**src/rtl/circle_raster_pkg.sv**
```systemverilog
// circle_raster_pkg
//   Shared types and constants for the circle rasteriser.
//   - state_e     : FSM state encoding
//   - MODE_*      : command mode (outline points / filled spans)
//   - LAST_IDX_*  : last candidate index per mode
//   - work_width  : signed working width for x, y, d and candidate coordinates
package circle_raster_pkg;

  typedef enum logic [1:0] {
    ST_IDLE = 2'd0,
    ST_EMIT = 2'd1,
    ST_STEP = 2'd2,
    ST_DONE = 2'd3
  } state_e;

  localparam logic       MODE_OUTLINE     = 1'b0;
  localparam logic       MODE_FILL        = 1'b1;
  localparam logic [2:0] LAST_IDX_OUTLINE = 3'd7;
  localparam logic [2:0] LAST_IDX_FILL    = 3'd3;

  // Two extra bits: one for the sign, one so x0 + r never overflows.
  localparam int WORK_PAD = 2;

  function automatic int work_width(input int coord_w);
    return coord_w + WORK_PAD;
  endfunction

endpackage

```
**src/rtl/circle_raster_gen_if.sv**
```systemverilog
// circle_raster_gen_if
//   Command and beat handshake bundle for circle_raster_gen.
//   Command side : x0_in, y0_in, r_in, color_in, fill_in, in_rts -> ; <- in_rtr
//   Beat side    : out_rts, out_xs, out_xe, out_y, out_color, done -> ; <- out_rtr
//   master = command decoder / framebuffer arbiter side, slave = rasteriser.
interface circle_raster_gen_if #(
  parameter int COORD_W = 10,
  parameter int COLOR_W = 12
);

  logic [COORD_W-1:0] x0_in;
  logic [COORD_W-1:0] y0_in;
  logic [COORD_W-1:0] r_in;
  logic [COLOR_W-1:0] color_in;
  logic               fill_in;
  logic               in_rts;
  logic               in_rtr;

  logic               out_rts;
  logic               out_rtr;
  logic [COORD_W-1:0] out_xs;
  logic [COORD_W-1:0] out_xe;
  logic [COORD_W-1:0] out_y;
  logic [COLOR_W-1:0] out_color;
  logic               done;

  modport master (
    output x0_in, y0_in, r_in, color_in, fill_in, in_rts, out_rtr,
    input  in_rtr, out_rts, out_xs, out_xe, out_y, out_color, done
  );

  modport slave (
    input  x0_in, y0_in, r_in, color_in, fill_in, in_rts, out_rtr,
    output in_rtr, out_rts, out_xs, out_xe, out_y, out_color, done
  );

endinterface

```
**src/rtl/circle_octant_sel.sv**
```systemverilog
// circle_octant_sel
//   Combinational candidate generator: maps the centre, the current midpoint
//   offsets (x, y), the candidate index and the mode to one output beat.
//   Ports: x0_i/y0_i centre, x_i/y_i signed offsets, idx_i candidate index,
//          mode_i outline/fill, xs_o/xe_o/y_o beat coordinates, valid_o beat
//          is to be emitted.
//   CIRCLE_CLIP_EN: when defined, off-screen candidates are dropped and fill
//   spans are clamped to the screen (SCREEN_W/SCREEN_H exist only then).
//   Otherwise every candidate is valid and coordinates wrap modulo 2^COORD_W.
module circle_octant_sel
  import circle_raster_pkg::*;
#(
  parameter int COORD_W = 10
`ifdef CIRCLE_CLIP_EN
 ,parameter int SCREEN_W = 640
 ,parameter int SCREEN_H = 480
`endif
) (
  input  logic [COORD_W-1:0]                   x0_i,
  input  logic [COORD_W-1:0]                   y0_i,
  input  logic signed [work_width(COORD_W)-1:0] x_i,
  input  logic signed [work_width(COORD_W)-1:0] y_i,
  input  logic [2:0]                           idx_i,
  input  logic                                 mode_i,
  output logic [COORD_W-1:0]                   xs_o,
  output logic [COORD_W-1:0]                   xe_o,
  output logic [COORD_W-1:0]                   y_o,
  output logic                                 valid_o
);

  localparam int WORK_W = work_width(COORD_W);

  logic signed [WORK_W-1:0] cx0, cy0;
  logic signed [WORK_W-1:0] axs, axe, ay;

  assign cx0 = signed'({{(WORK_W-COORD_W){1'b0}}, x0_i});
  assign cy0 = signed'({{(WORK_W-COORD_W){1'b0}}, y0_i});

  always_comb begin
    axs = cx0;
    axe = cx0;
    ay  = cy0;
    if (mode_i == MODE_FILL) begin
      case (idx_i[1:0])
        2'd0: begin axs = cx0 - x_i; axe = cx0 + x_i; ay = cy0 + y_i; end
        2'd1: begin axs = cx0 - x_i; axe = cx0 + x_i; ay = cy0 - y_i; end
        2'd2: begin axs = cx0 - y_i; axe = cx0 + y_i; ay = cy0 + x_i; end
        2'd3: begin axs = cx0 - y_i; axe = cx0 + y_i; ay = cy0 - x_i; end
      endcase
    end else begin
      case (idx_i)
        3'd0: begin axs = cx0 + x_i; ay = cy0 + y_i; end
        3'd1: begin axs = cx0 + y_i; ay = cy0 + x_i; end
        3'd2: begin axs = cx0 - y_i; ay = cy0 + x_i; end
        3'd3: begin axs = cx0 - x_i; ay = cy0 + y_i; end
        3'd4: begin axs = cx0 - x_i; ay = cy0 - y_i; end
        3'd5: begin axs = cx0 - y_i; ay = cy0 - x_i; end
        3'd6: begin axs = cx0 + y_i; ay = cy0 - x_i; end
        3'd7: begin axs = cx0 + x_i; ay = cy0 - y_i; end
      endcase
      axe = axs;
    end
  end

`ifdef CIRCLE_CLIP_EN
  localparam logic signed [WORK_W-1:0] MAX_X = WORK_W'(SCREEN_W - 1);
  localparam logic signed [WORK_W-1:0] MAX_Y = WORK_W'(SCREEN_H - 1);

  logic signed [WORK_W-1:0] cxs, cxe;
  logic                     unused_hi;

  // A point is a span with xs == xe, so one test covers both modes.
  always_comb begin
    cxs     = axs;
    cxe     = axe;
    valid_o = !ay[WORK_W-1] && (ay <= MAX_Y) && !axe[WORK_W-1] && (axs <= MAX_X);
    if (axs[WORK_W-1]) cxs = '0;
    if (axe > MAX_X)   cxe = MAX_X;
  end

  assign xs_o      = cxs[COORD_W-1:0];
  assign xe_o      = cxe[COORD_W-1:0];
  assign y_o       = ay[COORD_W-1:0];
  assign unused_hi = ^{cxs[WORK_W-1:COORD_W], cxe[WORK_W-1:COORD_W]};
`else
  logic unused_hi;

  assign valid_o   = 1'b1;
  assign xs_o      = axs[COORD_W-1:0];
  assign xe_o      = axe[COORD_W-1:0];
  assign y_o       = ay[COORD_W-1:0];
  assign unused_hi = ^{axs[WORK_W-1:COORD_W], axe[WORK_W-1:COORD_W], ay[WORK_W-1:COORD_W]};
`endif

endmodule

```
**src/rtl/circle_raster_gen.sv**
```systemverilog
// circle_raster_gen
//   Midpoint circle rasteriser. Takes one command (centre, radius, colour,
//   mode) and streams one pixel (outline) or one horizontal span (fill) per
//   beat, then pulses done.
//   Ports: clk, rst_ (async, active low), bus (circle_raster_gen_if.slave)
//   carrying the command handshake (in_rts/in_rtr) and the beat handshake
//   (out_rts/out_rtr) with out_xs/out_xe/out_y/out_color, plus done.
//   CIRCLE_CLIP_EN: enables screen clipping (adds SCREEN_W/SCREEN_H).
//
//   state | meaning
//   IDLE  | waiting for a command, in_rtr = 1
//   EMIT  | presenting candidates idx 0..last for the current (x, y)
//   STEP  | one bubble cycle advancing the midpoint (x, y, d)
//   DONE  | one-cycle done pulse, then back to IDLE
module circle_raster_gen
  import circle_raster_pkg::*;
#(
  parameter int COORD_W = 10,
  parameter int COLOR_W = 12
`ifdef CIRCLE_CLIP_EN
 ,parameter int SCREEN_W = 640
 ,parameter int SCREEN_H = 480
`endif
) (
  input logic                clk,
  input logic                rst_,
  circle_raster_gen_if.slave bus
);

  localparam int WORK_W = work_width(COORD_W);
  typedef logic signed [WORK_W-1:0] work_t;
  localparam work_t W_ONE = work_t'(1);

  state_e             state_q, state_d;
  logic [COORD_W-1:0] x0_q, x0_d, y0_q, y0_d;
  logic [COLOR_W-1:0] color_q, color_d;
  logic               mode_q, mode_d;
  work_t              x_q, x_d, y_q, y_d, d_q, d_d;
  logic [2:0]         idx_q, idx_d;

  logic               in_rtr_q, in_rtr_d;
  logic               out_rts_q, out_rts_d;
  logic               done_q, done_d;
  logic [COORD_W-1:0] out_xs_q, out_xs_d, out_xe_q, out_xe_d, out_y_q, out_y_d;
  logic [COLOR_W-1:0] out_color_q, out_color_d;

  logic               in_xfc, out_xfc;
  logic [2:0]         last_idx;
  work_t              r_ext, y_inc, x_dec;
  logic [COORD_W-1:0] cand_xs, cand_xe, cand_y;
  logic               cand_valid;

  assign in_xfc   = bus.in_rts & in_rtr_q;
  assign out_xfc  = out_rts_q & bus.out_rtr;
  assign last_idx = (mode_q == MODE_FILL) ? LAST_IDX_FILL : LAST_IDX_OUTLINE;
  assign r_ext    = work_t'({{(WORK_W-COORD_W){1'b0}}, bus.r_in});
  assign y_inc    = y_q + W_ONE;
  assign x_dec    = x_q - W_ONE;

  always_comb begin
    state_d = state_q;
    x0_d    = x0_q;
    y0_d    = y0_q;
    color_d = color_q;
    mode_d  = mode_q;
    x_d     = x_q;
    y_d     = y_q;
    d_d     = d_q;
    idx_d   = idx_q;
    unique case (state_q)
      ST_IDLE: begin
        if (in_xfc) begin
          x0_d    = bus.x0_in;
          y0_d    = bus.y0_in;
          color_d = bus.color_in;
          mode_d  = bus.fill_in;
          x_d     = r_ext;
          y_d     = '0;
          d_d     = W_ONE - r_ext;
          idx_d   = '0;
          state_d = ST_EMIT;
        end
      end
      ST_EMIT: begin
        // A clipped candidate has out_rts low, so it is skipped in one cycle.
        if (out_xfc || !out_rts_q) begin
          if (idx_q == last_idx) state_d = ST_STEP;
          else                   idx_d   = idx_q + 3'd1;
        end
      end
      ST_STEP: begin
        y_d = y_inc;
        if (d_q[WORK_W-1]) begin
          d_d = d_q + (y_inc <<< 1) + W_ONE;
        end else begin
          x_d = x_dec;
          d_d = d_q + ((y_inc - x_dec) <<< 1) + W_ONE;
        end
        idx_d   = '0;
        state_d = (x_d < y_d) ? ST_DONE : ST_EMIT;
      end
      ST_DONE: state_d = ST_IDLE;
      default: state_d = ST_IDLE;
    endcase
  end

  // Candidate for the next cycle is built from the next-state registers so the
  // output fields are registered and the first beat follows in_xfc by one cycle.
  circle_octant_sel #(
    .COORD_W (COORD_W)
`ifdef CIRCLE_CLIP_EN
   ,.SCREEN_W(SCREEN_W)
   ,.SCREEN_H(SCREEN_H)
`endif
  ) u_sel (
    .x0_i    (x0_d),
    .y0_i    (y0_d),
    .x_i     (x_d),
    .y_i     (y_d),
    .idx_i   (idx_d),
    .mode_i  (mode_d),
    .xs_o    (cand_xs),
    .xe_o    (cand_xe),
    .y_o     (cand_y),
    .valid_o (cand_valid)
  );

  always_comb begin
    in_rtr_d    = (state_d == ST_IDLE);
    done_d      = (state_d == ST_DONE);
    out_rts_d   = (state_d == ST_EMIT) && cand_valid;
    out_xs_d    = out_xs_q;
    out_xe_d    = out_xe_q;
    out_y_d     = out_y_q;
    out_color_d = out_color_q;
    // While stalled every _d equals its _q, so the reload below is a hold.
    if (state_d == ST_EMIT) begin
      out_xs_d    = cand_xs;
      out_xe_d    = cand_xe;
      out_y_d     = cand_y;
      out_color_d = color_d;
    end
  end

  always_ff @(posedge clk or negedge rst_) begin
    if (!rst_) begin
      state_q     <= ST_IDLE;
      x0_q        <= '0;
      y0_q        <= '0;
      color_q     <= '0;
      mode_q      <= MODE_OUTLINE;
      x_q         <= '0;
      y_q         <= '0;
      d_q         <= '0;
      idx_q       <= '0;
      in_rtr_q    <= 1'b1;
      out_rts_q   <= 1'b0;
      done_q      <= 1'b0;
      out_xs_q    <= '0;
      out_xe_q    <= '0;
      out_y_q     <= '0;
      out_color_q <= '0;
    end else begin
      state_q     <= state_d;
      x0_q        <= x0_d;
      y0_q        <= y0_d;
      color_q     <= color_d;
      mode_q      <= mode_d;
      x_q         <= x_d;
      y_q         <= y_d;
      d_q         <= d_d;
      idx_q       <= idx_d;
      in_rtr_q    <= in_rtr_d;
      out_rts_q   <= out_rts_d;
      done_q      <= done_d;
      out_xs_q    <= out_xs_d;
      out_xe_q    <= out_xe_d;
      out_y_q     <= out_y_d;
      out_color_q <= out_color_d;
    end
  end

  assign bus.in_rtr    = in_rtr_q;
  assign bus.out_rts   = out_rts_q;
  assign bus.out_xs    = out_xs_q;
  assign bus.out_xe    = out_xe_q;
  assign bus.out_y     = out_y_q;
  assign bus.out_color = out_color_q;
  assign bus.done      = done_q;

endmodule
```
**src/flat_wrapper.sv**
```systemverilog
// flat-port wrapper written by rule: the top's interface ports become plain ports
module circle_raster_gen_flat import circle_raster_pkg::*;
#(
  parameter int COORD_W = 10,
  parameter int COLOR_W = 12

)
  (clk, rst_, bus_x0_in, bus_y0_in, bus_r_in, bus_color_in, bus_fill_in, bus_in_rts, bus_out_rtr, bus_in_rtr, bus_out_rts, bus_out_xs, bus_out_xe, bus_out_y, bus_out_color, bus_done);
  circle_raster_gen_if #(.COORD_W(COORD_W), .COLOR_W(COLOR_W)) bus_i ();
  input logic clk;
  input logic rst_;
  input wire logic [$bits(bus_i.x0_in)-1:0] bus_x0_in;
  input wire logic [$bits(bus_i.y0_in)-1:0] bus_y0_in;
  input wire logic [$bits(bus_i.r_in)-1:0] bus_r_in;
  input wire logic [$bits(bus_i.color_in)-1:0] bus_color_in;
  input wire logic [$bits(bus_i.fill_in)-1:0] bus_fill_in;
  input wire logic [$bits(bus_i.in_rts)-1:0] bus_in_rts;
  input wire logic [$bits(bus_i.out_rtr)-1:0] bus_out_rtr;
  output wire logic [$bits(bus_i.in_rtr)-1:0] bus_in_rtr;
  output wire logic [$bits(bus_i.out_rts)-1:0] bus_out_rts;
  output wire logic [$bits(bus_i.out_xs)-1:0] bus_out_xs;
  output wire logic [$bits(bus_i.out_xe)-1:0] bus_out_xe;
  output wire logic [$bits(bus_i.out_y)-1:0] bus_out_y;
  output wire logic [$bits(bus_i.out_color)-1:0] bus_out_color;
  output wire logic [$bits(bus_i.done)-1:0] bus_done;
  assign bus_i.x0_in = bus_x0_in;
  assign bus_i.y0_in = bus_y0_in;
  assign bus_i.r_in = bus_r_in;
  assign bus_i.color_in = bus_color_in;
  assign bus_i.fill_in = bus_fill_in;
  assign bus_i.in_rts = bus_in_rts;
  assign bus_i.out_rtr = bus_out_rtr;
  assign bus_in_rtr = bus_i.in_rtr;
  assign bus_out_rts = bus_i.out_rts;
  assign bus_out_xs = bus_i.out_xs;
  assign bus_out_xe = bus_i.out_xe;
  assign bus_out_y = bus_i.out_y;
  assign bus_out_color = bus_i.out_color;
  assign bus_done = bus_i.done;
  circle_raster_gen #(.COORD_W(COORD_W), .COLOR_W(COLOR_W)) u_core (.clk(clk), .rst_(rst_), .bus(bus_i));
endmodule
```
**config.mk**
```make
export PLATFORM = asap7
export DESIGN_NAME = circle_raster_gen_flat
export DESIGN_NICKNAME = d
export VERILOG_FILES = /design/src/rtl/circle_raster_pkg.sv /design/src/rtl/circle_raster_gen_if.sv /design/src/rtl/circle_octant_sel.sv /design/src/rtl/circle_raster_gen.sv /design/src/flat_wrapper.sv
export SDC_FILE = /design/constraint.sdc
export NUM_CORES = 1
export LEC_CHECK = 0
export BUFFER_PORTS_ARGS = -buffer_cell BUFx3_ASAP7_75t_R
export CAP_MARGIN = 30
export CORE_UTILIZATION = 63
export CORNER = TC
export CTS_CLUSTER_DIAMETER = 40
export CTS_CLUSTER_SIZE = 28
export DETAILED_ROUTE_END_ITERATION = 8
export PLACE_DENSITY = 0.84
export SYNTH_ARGS = -nofsm -noshare
export SYNTH_HDL_FRONTEND = slang
export SYNTH_HIERARCHICAL = 1
export SYNTH_MINIMUM_KEEP_SIZE = 0
export SYNTH_SLANG_ARGS = --single-unit
```
**constraint.sdc**
```tcl
# times in ps, capacitances in fF
create_clock -name clk -period 980 [get_ports clk]
set_clock_uncertainty 10 [all_clocks]
set_input_delay 147 -clock clk [delete_from_list [all_inputs] [get_ports clk]]
set_output_delay 147 -clock clk [all_outputs]
set_load 0.5 [all_outputs]
```
==> results of run 1 <==
[per-layer routing]
metal | global-route usage | up-vias | share of wire
M1 | - | 5223 | -
M2 | 0.3344 | 7854 | 0.36
M3 | 0.2564 | 1173 | 0.47
M4 | 0.04065 | 69 | 0.15
M5 | 0.01902 | 0 | 0.015
M6 | 0 | 0 | 0
M7 | 0 | - | 0
[how the worst max path moves through the flow]
stage               depth (start not counted)                   startpoint                               end
CTS                                        19  u_core/state_q[1]$_DFF_PN0_   u_core/bus.out_y[8]$_DFFE_PN0P_
finish                                     19  u_core/state_q[1]$_DFF_PN0_   u_core/bus.out_y[8]$_DFFE_PN0P_
global route                               19  u_core/state_q[1]$_DFF_PN0_   u_core/bus.out_y[8]$_DFFE_PN0P_
detailed placement                         19                   bus_in_rts   u_core/bus.out_y[8]$_DFFE_PN0P_
floorplan                                  22                   bus_in_rts  u_core/bus.out_xe[8]$_DFFE_PN0P_
global placement                           19                   bus_in_rts   u_core/bus.out_y[8]$_DFFE_PN0P_
[logic make-up after synthesis]
family,after synthesis,synth area share
other cells,2,0.0004637
fa+ha+maj,85,0.06530
buf+inv,232,0.07427
simple gates,429,0.2059
xor+xnor,160,0.1365
flops,119,0.2391
compound gates,445,0.2785
[placed cells by master (no fill, tap or decap), types with 33 or more instances in the layout]
| cell | count |
|---|---|
| AO21x1 | 138 |
| INVx1 | 130 |
| AND2x2 | 123 |
| TIEHIx1 | 120 |
| DFFASRHQNx1 | 119 |
| NAND2x1 | 114 |
| XNOR2x2 | 111 |
| BUFx3 | 103 |
| OA21x2 | 89 |
| MAJx2 | 69 |
| XOR2x2 | 43 |
| OR2x2 | 42 |
| NOR2x1 | 40 |
| OR3x1 | 38 |
| AO221x1 | 38 |
| OA211x2 | 36 |
| AND3x1 | 33 |
[flip-flops by register name, summed over array words and instances, names as in the netlist, 2 cells and up]
| register | count |
|---|---|
| u_core/bus.out_color | 12 |
| u_core/bus.out_xe | 10 |
| u_core/bus.out_xs | 10 |
| u_core/bus.out_y | 10 |
| u_core/color_q | 12 |
| u_core/d_q | 12 |
| u_core/idx_q | 3 |
| u_core/state_q | 2 |
| u_core/x0_q | 10 |
| u_core/x_q | 12 |
| u_core/y0_q | 10 |
| u_core/y_q | 12 |
[synthesized netlist by cell type (5+ instances only)]
cell	count	area, µm²
OR2x2	42	3.674
AO221x1	38	5.540
XOR2x2	43	6.896
AO22x1	24	3.149
AO31x2	12	2.799
NOR3x1	5	0.8019
BUFx2	79	5.759
AO211x2	5	1.166
BUFx3	6	0.5249
NOR2x1	40	3.499
OAI21x1	21	2.449
XNOR2x2	111	17.80
INVx1	130	5.686
MAJx2	69	9.054
AND3x1	33	2.887
OA21x2	89	9.083
AO21x1	138	12.07
OR3x1	38	3.324
OA211x2	36	4.199
AO32x1	12	1.400
OA22x2	6	0.8748
DFFASRHQNx1	119	45.11
BUFx6f	8	1.166
OR4x1	7	0.7144
AOI211x1	10	1.750
NAND2x1	114	9.973
AOI21x1	18	2.100
AND2x2	123	10.76
OAI22x1	12	1.750
AND4x1	8	0.8165
FAx1	16	3.266
AOI221x1	7	1.429
[stage by stage]
| step | instance area [µm²] | hold WS, ps | util | worst slack (ps) |
|---|---|---|---|---|
| 2_1_floorplan | 193.8 | 47.35 | - | 198.4 |
| 3_3_place_gp | 198.6 | 49.39 | 0.6777 | 193.7 |
| 3_5_place_dp | 198.6 | 50.44 | 0.6777 | 188.6 |
| 4_1_cts | 204.6 | 50.00 | 0.6983 | 207.1 |
| 5_1_grt | 204.6 | 50.68 | 0.6983 | 180.2 |
| 6_report | 204.6 | 51.16 | 0.6983 | 194.1 |
[final cells by class]
cell class | instances | share of cell area
clock buffer | 19 | 0.01781
timing repair buffer | 103 | 0.04404
inverter | 136 | 0.02964
multi-input combinational | 1119 | 0.6327
sequential | 119 | 0.2205
tap | 126 | 0.01796
clock inverter | 13 | 0.01176
tie | 120 | 0.02565
[critical path: cells and delay by family (launching register included)]
family	cells	cell delay [ps]
buffers and inverters	3	124
DFF	1	89
xor gates and xnor gates	1	38
adders and majority gates	2	102
AOI/OAI and AO/OA	8	268
and+or+nand+nor	5	115
==> impl_metrics.env, run 1 <==
export IMPL_drt_iter0_drc=472
export IMPL_slew_headroom=0.2696
export IMPL_n_antenna_cell=0
export IMPL_grt_pass1_vias=12480
export IMPL_wl_um=4079
export IMPL_cp_start_kind="flop"
export IMPL_setup_viol=0
export IMPL_drc_errors=0
export IMPL_htree_levels=4
export IMPL_post_dp_hpwl_um=3067
export IMPL_dieArea_um2=372.7
export IMPL_wl_per_cell_um=2.324
export IMPL_yosysUniqueCellTypes=54
export IMPL_post_route_period_util=0.8019
export IMPL_worstPathMaxFanout=28
export IMPL_wl_m4_um=615
export IMPL_area_growth_pct=8.455
export IMPL_r2r_end="u_core/bus.out_y[8]$_DFFE_PN0P_"
export IMPL_post_cts_setup_buffers=0
export IMPL_post_layout_nonfiller_instances=1755
export IMPL_track_usage=0.1327
export IMPL_gp_congestion=0.6221
export IMPL_async_reset_ff_frac=1.000
export IMPL_row_count=63
export IMPL_hold_class="reg2reg"
export IMPL_grt_pass1_wl_um=6383
export IMPL_worstPathArrival_ps=840
export IMPL_worstHoldStart="u_core/x_q[11]$_DFF_PN0_"
export IMPL_cts_tree="built"
export IMPL_vias_per_cell=8.159
export IMPL_hold_depth=1
export IMPL_rsz0062_at_grt="no"
export IMPL_drtPass1Iterations=6
export IMPL_ctsHoldBuffers=0
export IMPL_ff2ff_path_depth=19
export IMPL_cp_end_kind="flop"
export IMPL_finalMaxSlewViolations=0
export IMPL_clock_fmax_ghz=1.272
export IMPL_crit_chain="INVx1 -> AO21x1 -> AND2x2 -> BUFx3 -> OA21x2 -> NOR2x1 -> AO221x1 -> FAx1 -> INVx1 -> MAJx2 -> AO221x1 -> AND5x1 -> OR3x1 -> XOR2x2 -> AOI22x1 -> AO32x1 -> AOI211x1 -> AND2x2 -> AO21x1"
export IMPL_io_pins=92
export IMPL_final_layout_size_suffix_gt1_frac=0.4279
export IMPL_grt_overflow_total=0
export IMPL_design_core_area_um2=293.0
export IMPL_ant_nets=0
export IMPL_status="finished clean"
export IMPL_final_setup_tns_ps=0
export IMPL_numClockSinks=119
export IMPL_start_util=0.6439
export IMPL_wl_m3_um=1927
export IMPL_wl_m2_um=1475
export IMPL_avgSynthCellArea_um2=0.1282
export IMPL_dieHeight_um=19.31
export IMPL_hold_viol=0
export IMPL_drv_cap=0
export IMPL_vias=14320
export IMPL_multi_input_area_um2=129.5
export IMPL_cpMaxStageDelayCell="DFFASRHQNx1"
export IMPL_io_buffer_count=91
export IMPL_cts_resized=0
export IMPL_cts_root_buf="BUFx4"
export IMPL_syn_inst=1472
export IMPL_fill_cells=1567
export IMPL_r2r_start="u_core/state_q[1]$_DFF_PN0_"
export IMPL_post_place_cells=1723
export IMPL_cts_buffers_inserted=17
export IMPL_cp_required_ps=1034
export IMPL_cts_max_path_buffers=2
export IMPL_clk_pin_slew_worst_paths_ps=16
export IMPL_crit_path_max_incr_delay_ps=89
export IMPL_grt_max_degree=63
export IMPL_nNetsFinal=1679
export IMPL_synth_flop_cell="DFFASRHQNx1"
export IMPL_fp_dieW_um=19.31
export IMPL_clock_latency_ps=88
export IMPL_tightestPinTransition_ps=233.7
export IMPL_seqCellArea_um2=45.11
export IMPL_r2r_slack_ps=194
export IMPL_path_class="reg2reg"
export IMPL_hold_end="u_core/x_q[11]$_DFF_PN0_"
export IMPL_ys_seq_area_frac=0.2391
export IMPL_synth_yosys_warnings=34
export IMPL_synth_seq_cells=119
export IMPL_period_minus_slack_ps=785.9
export IMPL_syn_area_um2=188.7
Power of run 1 is not shown: default switching activity piles up to over one toggle a cycle in this logic, so the estimate is an artifact.
==> run 2, diff against run 1 <==
--- a/config.mk
+++ b/config.mk
@@ -7,12 +7,12 @@
 export LEC_CHECK = 0
 export BUFFER_PORTS_ARGS = -buffer_cell BUFx3_ASAP7_75t_R
 export CAP_MARGIN = 30
-export CORE_UTILIZATION = 63
+export CORE_UTILIZATION = 56
 export CORNER = TC
 export CTS_CLUSTER_DIAMETER = 40
 export CTS_CLUSTER_SIZE = 28
 export DETAILED_ROUTE_END_ITERATION = 8
-export PLACE_DENSITY = 0.84
+export PLACE_DENSITY = 0.79
 export SYNTH_ARGS = -nofsm -noshare
 export SYNTH_HDL_FRONTEND = slang
 export SYNTH_HIERARCHICAL = 1
==> constraint.sdc (replaced) <==
# times in ps, capacitances in fF
create_clock -name clk -period 658 [get_ports clk]
set_clock_uncertainty 10 [all_clocks]
set_input_delay 98.7 -clock clk [delete_from_list [all_inputs] [get_ports clk]]
set_output_delay 98.7 -clock clk [all_outputs]
set_load 0.5 [all_outputs]
==> run 2 against run 1 <==
Die area is 11% higher. First-iteration DRC count decreased by 16%. Clock-buffer cell count is the same. Register-to-register slack got worse by 170 ps. Sequential share of layout area fell by 0.61 points. Global-route usage is 1.0 points lower. Worst hold slack worse by 38 ps. Flip-flop and latch count did not move. Non-clock buffer count up 60. Critical path depth unchanged. Wire length rose by 3.5%. Critical path type unchanged.
==> impl_metrics.env, run 2 (same netlist as run 1, synthesis figures left out) <==
export IMPL_status="finished clean"
export IMPL_cp_end_kind="flop"
export IMPL_hold_viol=0
export IMPL_cts_buffers_inserted=17
export IMPL_tightestPinTransition_ps=230.0
export IMPL_area_growth_pct=11.56
export IMPL_row_count=67
export IMPL_hold_class="in2async"
export IMPL_wl_m3_um=1985
export IMPL_io_pins=92
export IMPL_final_layout_size_suffix_gt1_frac=0.4523
export IMPL_cts_root_buf="BUFx4"
export IMPL_finalMaxSlewViolations=0
export IMPL_vias=14370
export IMPL_slew_headroom=0.2812
export IMPL_track_usage=0.1226
export IMPL_clock_fmax_ghz=1.574
export IMPL_final_cell_mix="158 x BUFx3, 138 x AO21x1, 125 x INVx1"
export IMPL_period_minus_slack_ps=635.3
export IMPL_post_dp_hpwl_um=3306
export IMPL_final_common_cell="BUFx3"
export IMPL_numClockSinks=119
export IMPL_dieHeight_um=20.35
export IMPL_clock_latency_ps=86
export IMPL_gp_congestion=0.6103
export IMPL_nNetsFinal=1739
export IMPL_setup_viol=0
export IMPL_cts_max_path_buffers=2
export IMPL_grt_max_degree=78
export IMPL_htree_levels=4
export IMPL_drt_iter0_drc=395
export IMPL_start_util=0.5697
export IMPL_wl_m2_um=1606
export IMPL_dieArea_um2=414.3
export IMPL_highest_layer="M5"
export IMPL_design_core_area_um2=331.2
export IMPL_grt_pass1_wl_um=6515
export IMPL_drv_cap=0
export IMPL_wl_m4_um=564
export IMPL_wl_per_cell_um=2.315
export IMPL_path_class="reg2reg"
export IMPL_ctsHoldBuffers=0
export IMPL_grt_overflow_total=0
export IMPL_worstPathMaxFanout=12
export IMPL_final_setup_tns_ps=0
export IMPL_wl_um=4220
export IMPL_cp_start_kind="flop"
export IMPL_fp_dieW_um=20.35
export IMPL_n_antenna_cell=0
export IMPL_vias_per_cell=7.882
export IMPL_grt_pass1_vias=12370
export IMPL_clk_pin_slew_worst_paths_ps=18
export IMPL_worstPathArrival_ps=690
export IMPL_multi_input_area_um2=129.6
export IMPL_cts_resized=0
export IMPL_seqCellArea_um2=45.11
export IMPL_cts_tree="built"
export IMPL_cp_required_ps=713
export IMPL_rsz0062_at_grt="no"
export IMPL_drtPass1Iterations=4
export IMPL_post_route_period_util=0.9655
export IMPL_ant_nets=0
export IMPL_io_buffer_count=91
export IMPL_drc_errors=0
export IMPL_fill_cells=1805
==> run 2: cell count changes in the layout (fill, tap and decap cells not counted), sizes merged <==
| cell | before | now |
|---|---|---|
| CKINVDC | 5 | 4 |
| BUF | 122 | 182 |
| INV | 144 | 145 |
==> run 2: worst paths after layout <==
| kind | from | end | slack [ps] | cells past startpoint |
|---|---|---|---|---|
| worst max-delay path | u_core/state_q[1]$_DFF_PN0_ | u_core/bus.out_y[8]$_DFFE_PN0P_ | 23 | 19 |
| worst min-delay path | rst_ | u_core/d_q[2]$_DFFE_PN0P_ | 14 | 1 |
| worst max register to register | u_core/state_q[1]$_DFF_PN0_ | u_core/bus.out_y[8]$_DFFE_PN0P_ | 23 | 19 |
| worst min register to register | u_core/x_q[11]$_DFF_PN0_ | u_core/x_q[11]$_DFF_PN0_ | 51 | 1 |
| max in group asynchronous | rst_ | u_core/bus.in_rtr$_DFF_PN1_ | 470 | 2 |
| min in group clk | bus_color_in[9] | u_core/color_q[9]$_DFF_PN0_ | 26 | 2 |
==> run 2: repair_timing <==
action | CTS | global route
setup buffers | 0 | 2
endpoints found under the hold margin | 0 | 0
setup endpoints to repair | 0 | 2
==> run 2: critical path, stage by stage (launching register included) <==
cell,delay [ps]
DFFASRHQNx1,65
INVx2,22
AO21x1,30
AND2x2,30
NAND2x2,35
NAND2x1,15
OA21x2,31
INVx3,19
AND2x2,26
FAx1,25
MAJx2,40
AO221x1,34
AO222x2,46
AND3x1,22
OR3x1,28
OA211x2,39
AO32x1,34
AOI211x1,17
AND2x2,22
AO21x1,15
==> run 2: final cells by class <==
type,count,share of cell area
Timing Repair Buffer,163,0.06913
Multi-Input combinational cell,1119,0.6159
Sequential cell,119,0.2143
Inverter,136,0.02930
Clock inverter,13,0.01053
Tie cell,120,0.02494
Tap cell,134,0.01856
Clock buffer,19,0.01732
==> run 2: per-stage QoR <==
stage	instances	util	hold WS, ps	setup slack, ps	area (µm²)
2_1_floorplan	1590	-	47.35	-1.664	194.6
3_3_place_gp	1789	0.6174	49.40	9.602	204.4
3_5_place_dp	1789	0.6174	51.64	5.966	204.4
4_1_cts	1821	0.6351	16.89	24.55	210.3
5_1_grt	1823	0.6356	13.53	9.998	210.5
6_report	1823	0.6356	13.63	22.72	210.5
==> run 2: metal layers <==
metal / global-route usage / vias up
M5: 0.01935 / 0
M3: 0.2339 / 984
M6: 0 / 0
M2: 0.3119 / 7973
M4: 0.03521 / 66
M7: 0 / -
M1: - / 5345
Power of run 2 is left out for the same reason.
==> run 3, diff against run 2 <==
--- a/config.mk
+++ b/config.mk
@@ -13,6 +13,7 @@
 export CTS_CLUSTER_SIZE = 28
 export DETAILED_ROUTE_END_ITERATION = 8
 export PLACE_DENSITY = 0.79
+export SETUP_SLACK_MARGIN = 40.0
 export SYNTH_ARGS = -nofsm -noshare
 export SYNTH_HDL_FRONTEND = slang
 export SYNTH_HIERARCHICAL = 1
==> run 3 against run 2 <==
Global-route usage up 0.27 points. Final area is 1.4% higher. Register-to-register slack gained 19 ps. Cell count grew 1.4%. Die area unchanged. Non-clock buffer count increased by 25. First-iteration DRC count down 11%. Clock-buffer cell count did not move. Critical path depth shrank 2. Largest cell class unchanged.
==> impl_metrics.env, run 3 (same netlist as run 1, synthesis figures left out) <==
export IMPL_status="finished clean"
export IMPL_grt_overflow_total=0
export IMPL_wl_um=4297
export IMPL_path_buf_inv=2
export IMPL_wl_m3_um=2020
export IMPL_hold_viol=0
export IMPL_drtPass1Iterations=4
export IMPL_row_count=67
export IMPL_cp_end_kind="flop"
export IMPL_drv_cap=0
export IMPL_htree_levels=4
export IMPL_drt_iter0_drc=353
export IMPL_r2r_slack_ps=42
export IMPL_crit_top_cell="AND2x2"
export IMPL_wl_m4_um=605
export IMPL_crit_family="compound AO/OA/AOI/OAI gates"
export IMPL_post_place_cells=1797
export IMPL_placement_cell_area_um2=205.5
export IMPL_slew_headroom=0.5459
export IMPL_final_cell_mix="177 x BUFx3, 137 x AO21x1, 124 x INVx1"
export IMPL_tightestPinTransition_ps=145.3
export IMPL_crit_chain="BUFx3 -> AND2x2 -> OA21x2 -> AO221x2 -> AND2x2 -> FAx1 -> INVx1 -> MAJx2 -> AO221x1 -> AND5x1 -> OR3x1 -> XOR2x2 -> AOI22x1 -> AO32x1 -> AOI211x1 -> AND2x2 -> AO21x1"
export IMPL_cp_start_kind="flop"
export IMPL_worstPathArrival_ps=672
export IMPL_grt_pass1_vias=12670
export IMPL_area_growth_pct=13.07
export IMPL_cts_buffers_inserted=17
export IMPL_grt_pass1_wl_um=6650
export IMPL_gp_congestion=0.6256
export IMPL_dieArea_um2=414.3
export IMPL_worstPathMaxFanout=10
export IMPL_wl_m2_um=1609
export IMPL_wl_per_cell_um=2.325
export IMPL_vias_per_cell=7.863
export IMPL_finalMaxSlewViolations=0
export IMPL_rsz0062_at_grt="yes"
export IMPL_n_antenna_cell=0
export IMPL_drc_errors=0
export IMPL_numClockSinks=119
export IMPL_post_dp_hpwl_um=3335
export IMPL_cts_max_path_buffers=2
export IMPL_ctsHoldBuffers=0
export IMPL_cts_root_buf="BUFx4"
export IMPL_ff2ff_path_depth=17
export IMPL_clock_latency_ps=86
export IMPL_period_minus_slack_ps=615.9
export IMPL_clock_fmax_ghz=1.624
export IMPL_fill_cells=1747
export IMPL_endpoint="u_core/bus.out_y[8]$_DFFE_PN0P_"
export IMPL_fin_area_um2=213.3
export IMPL_critical_path_cell_count=17
export IMPL_track_usage=0.1253
export IMPL_io_pins=92
export IMPL_final_common_cell="BUFx3"
export IMPL_cpMaxStageDelayCell="DFFASRHQNx1"
export IMPL_setup_viol=0
export IMPL_dieHeight_um=20.35
export IMPL_startpoint="u_core/state_q[0]$_DFF_PN0_"
export IMPL_cts_tree="built"
export IMPL_clk_pin_slew_worst_paths_ps=17
export IMPL_r2r_start="u_core/state_q[0]$_DFF_PN0_"
export IMPL_nNetsFinal=1765
export IMPL_hold_class="in2async"
export IMPL_cp_required_ps=715
export IMPL_ant_nets=0
export IMPL_whs_ps=7.460
export IMPL_fp_dieW_um=20.35
export IMPL_design_core_area_um2=331.2
export IMPL_utilization=0.6442
export IMPL_r2r_end="u_core/bus.out_y[8]$_DFFE_PN0P_"
export IMPL_crit_path_max_incr_delay_ps=71
export IMPL_path_class="reg2reg"
export IMPL_io_buffer_count=91
export IMPL_post_layout_nonfiller_instances=1848
export IMPL_post_route_period_util=0.9361
export IMPL_grt_max_degree=54
export IMPL_vias=14530
export IMPL_start_util=0.5697
export IMPL_final_layout_size_suffix_gt1_frac=0.4656
[run 3: cell count changes in the layout (fill, tap and decap cells not counted), sizes merged]
cell / previous run / this run
INV: 145 / 146
NAND2: 115 / 116
BUF: 182 / 207
CKINVDC: 4 / 2
[run 3: worst register-to-register path: stages (launching register included)]
cell and delay, ps:
DFFASRHQNx1 71, BUFx3 36, AND2x2 38, OA21x2 24
AO221x2 53, AND2x2 40, FAx1 34, INVx1 20
MAJx2 35, AO221x1 39, AND5x1 29, OR3x1 30
XOR2x2 38, AOI22x1 12, AO32x1 34, AOI211x1 16
AND2x2 21, AO21x1 16
[run 3: worst min path at each step]
stage | start | slack (ps) | cells after the start | end
after floorplan | u_core/x_q[11]$_DFF_PN0_ | 47 | 1 | u_core/x_q[11]$_DFF_PN0_
after CTS | rst_ | 8 | 1 | u_core/d_q[3]$_DFFE_PN0P_
after detailed placement | u_core/x_q[11]$_DFF_PN0_ | 50 | 1 | u_core/x_q[11]$_DFF_PN0_
after global routing | rst_ | 3 | 1 | u_core/d_q[3]$_DFFE_PN0P_
after global placement | u_core/x_q[11]$_DFF_PN0_ | 49 | 1 | u_core/x_q[11]$_DFF_PN0_
final | rst_ | 7 | 1 | u_core/d_q[3]$_DFFE_PN0P_
[run 3: timing repair]
action	4_1_cts	5_1_grt
setup endpoints to repair	10	29
pin swaps	2	8
cloned	1	0
setup buffers	7	12
resized for setup	4	8
[run 3: final cells by class]
type                            instances  area, µm²  share of cell area
Inverter                              136      6.182             0.02898
Multi-Input combinational cell       1120      130.2              0.6103
Clock inverter                         12      1.545            0.007245
Sequential cell                       119      45.11              0.2115
Clock buffer                           19      3.747             0.01757
Timing Repair Buffer                  188      17.38             0.08147
Tap cell                              134      3.907             0.01832
Tie cell                              120      5.249             0.02461
[run 3: per-stage QoR]
| step | TNS [ps] | worst slack, ps |
|---|---|---|
| 6_report | 0 | 42.05 |
| 4_1_cts | 0 | 40.06 |
| 2_1_floorplan | -4.141 | -1.664 |
| 3_5_place_dp | -14.76 | -6.807 |
| 5_1_grt | 0 | 30.40 |
| 3_3_place_gp | 0 | 2.723 |
[run 3: per-layer routing]
layer  vias to the layer above  GRT usage  part of all wire
M2                        7984     0.3181              0.37
M1                        5397          -                 -
M5                           0    0.01787             0.014
M7                           -          0                 0
M3                        1077     0.2414              0.47
M6                           0          0                 0
M4                          72    0.03578              0.14
Power of run 3 is left out for the same reason.
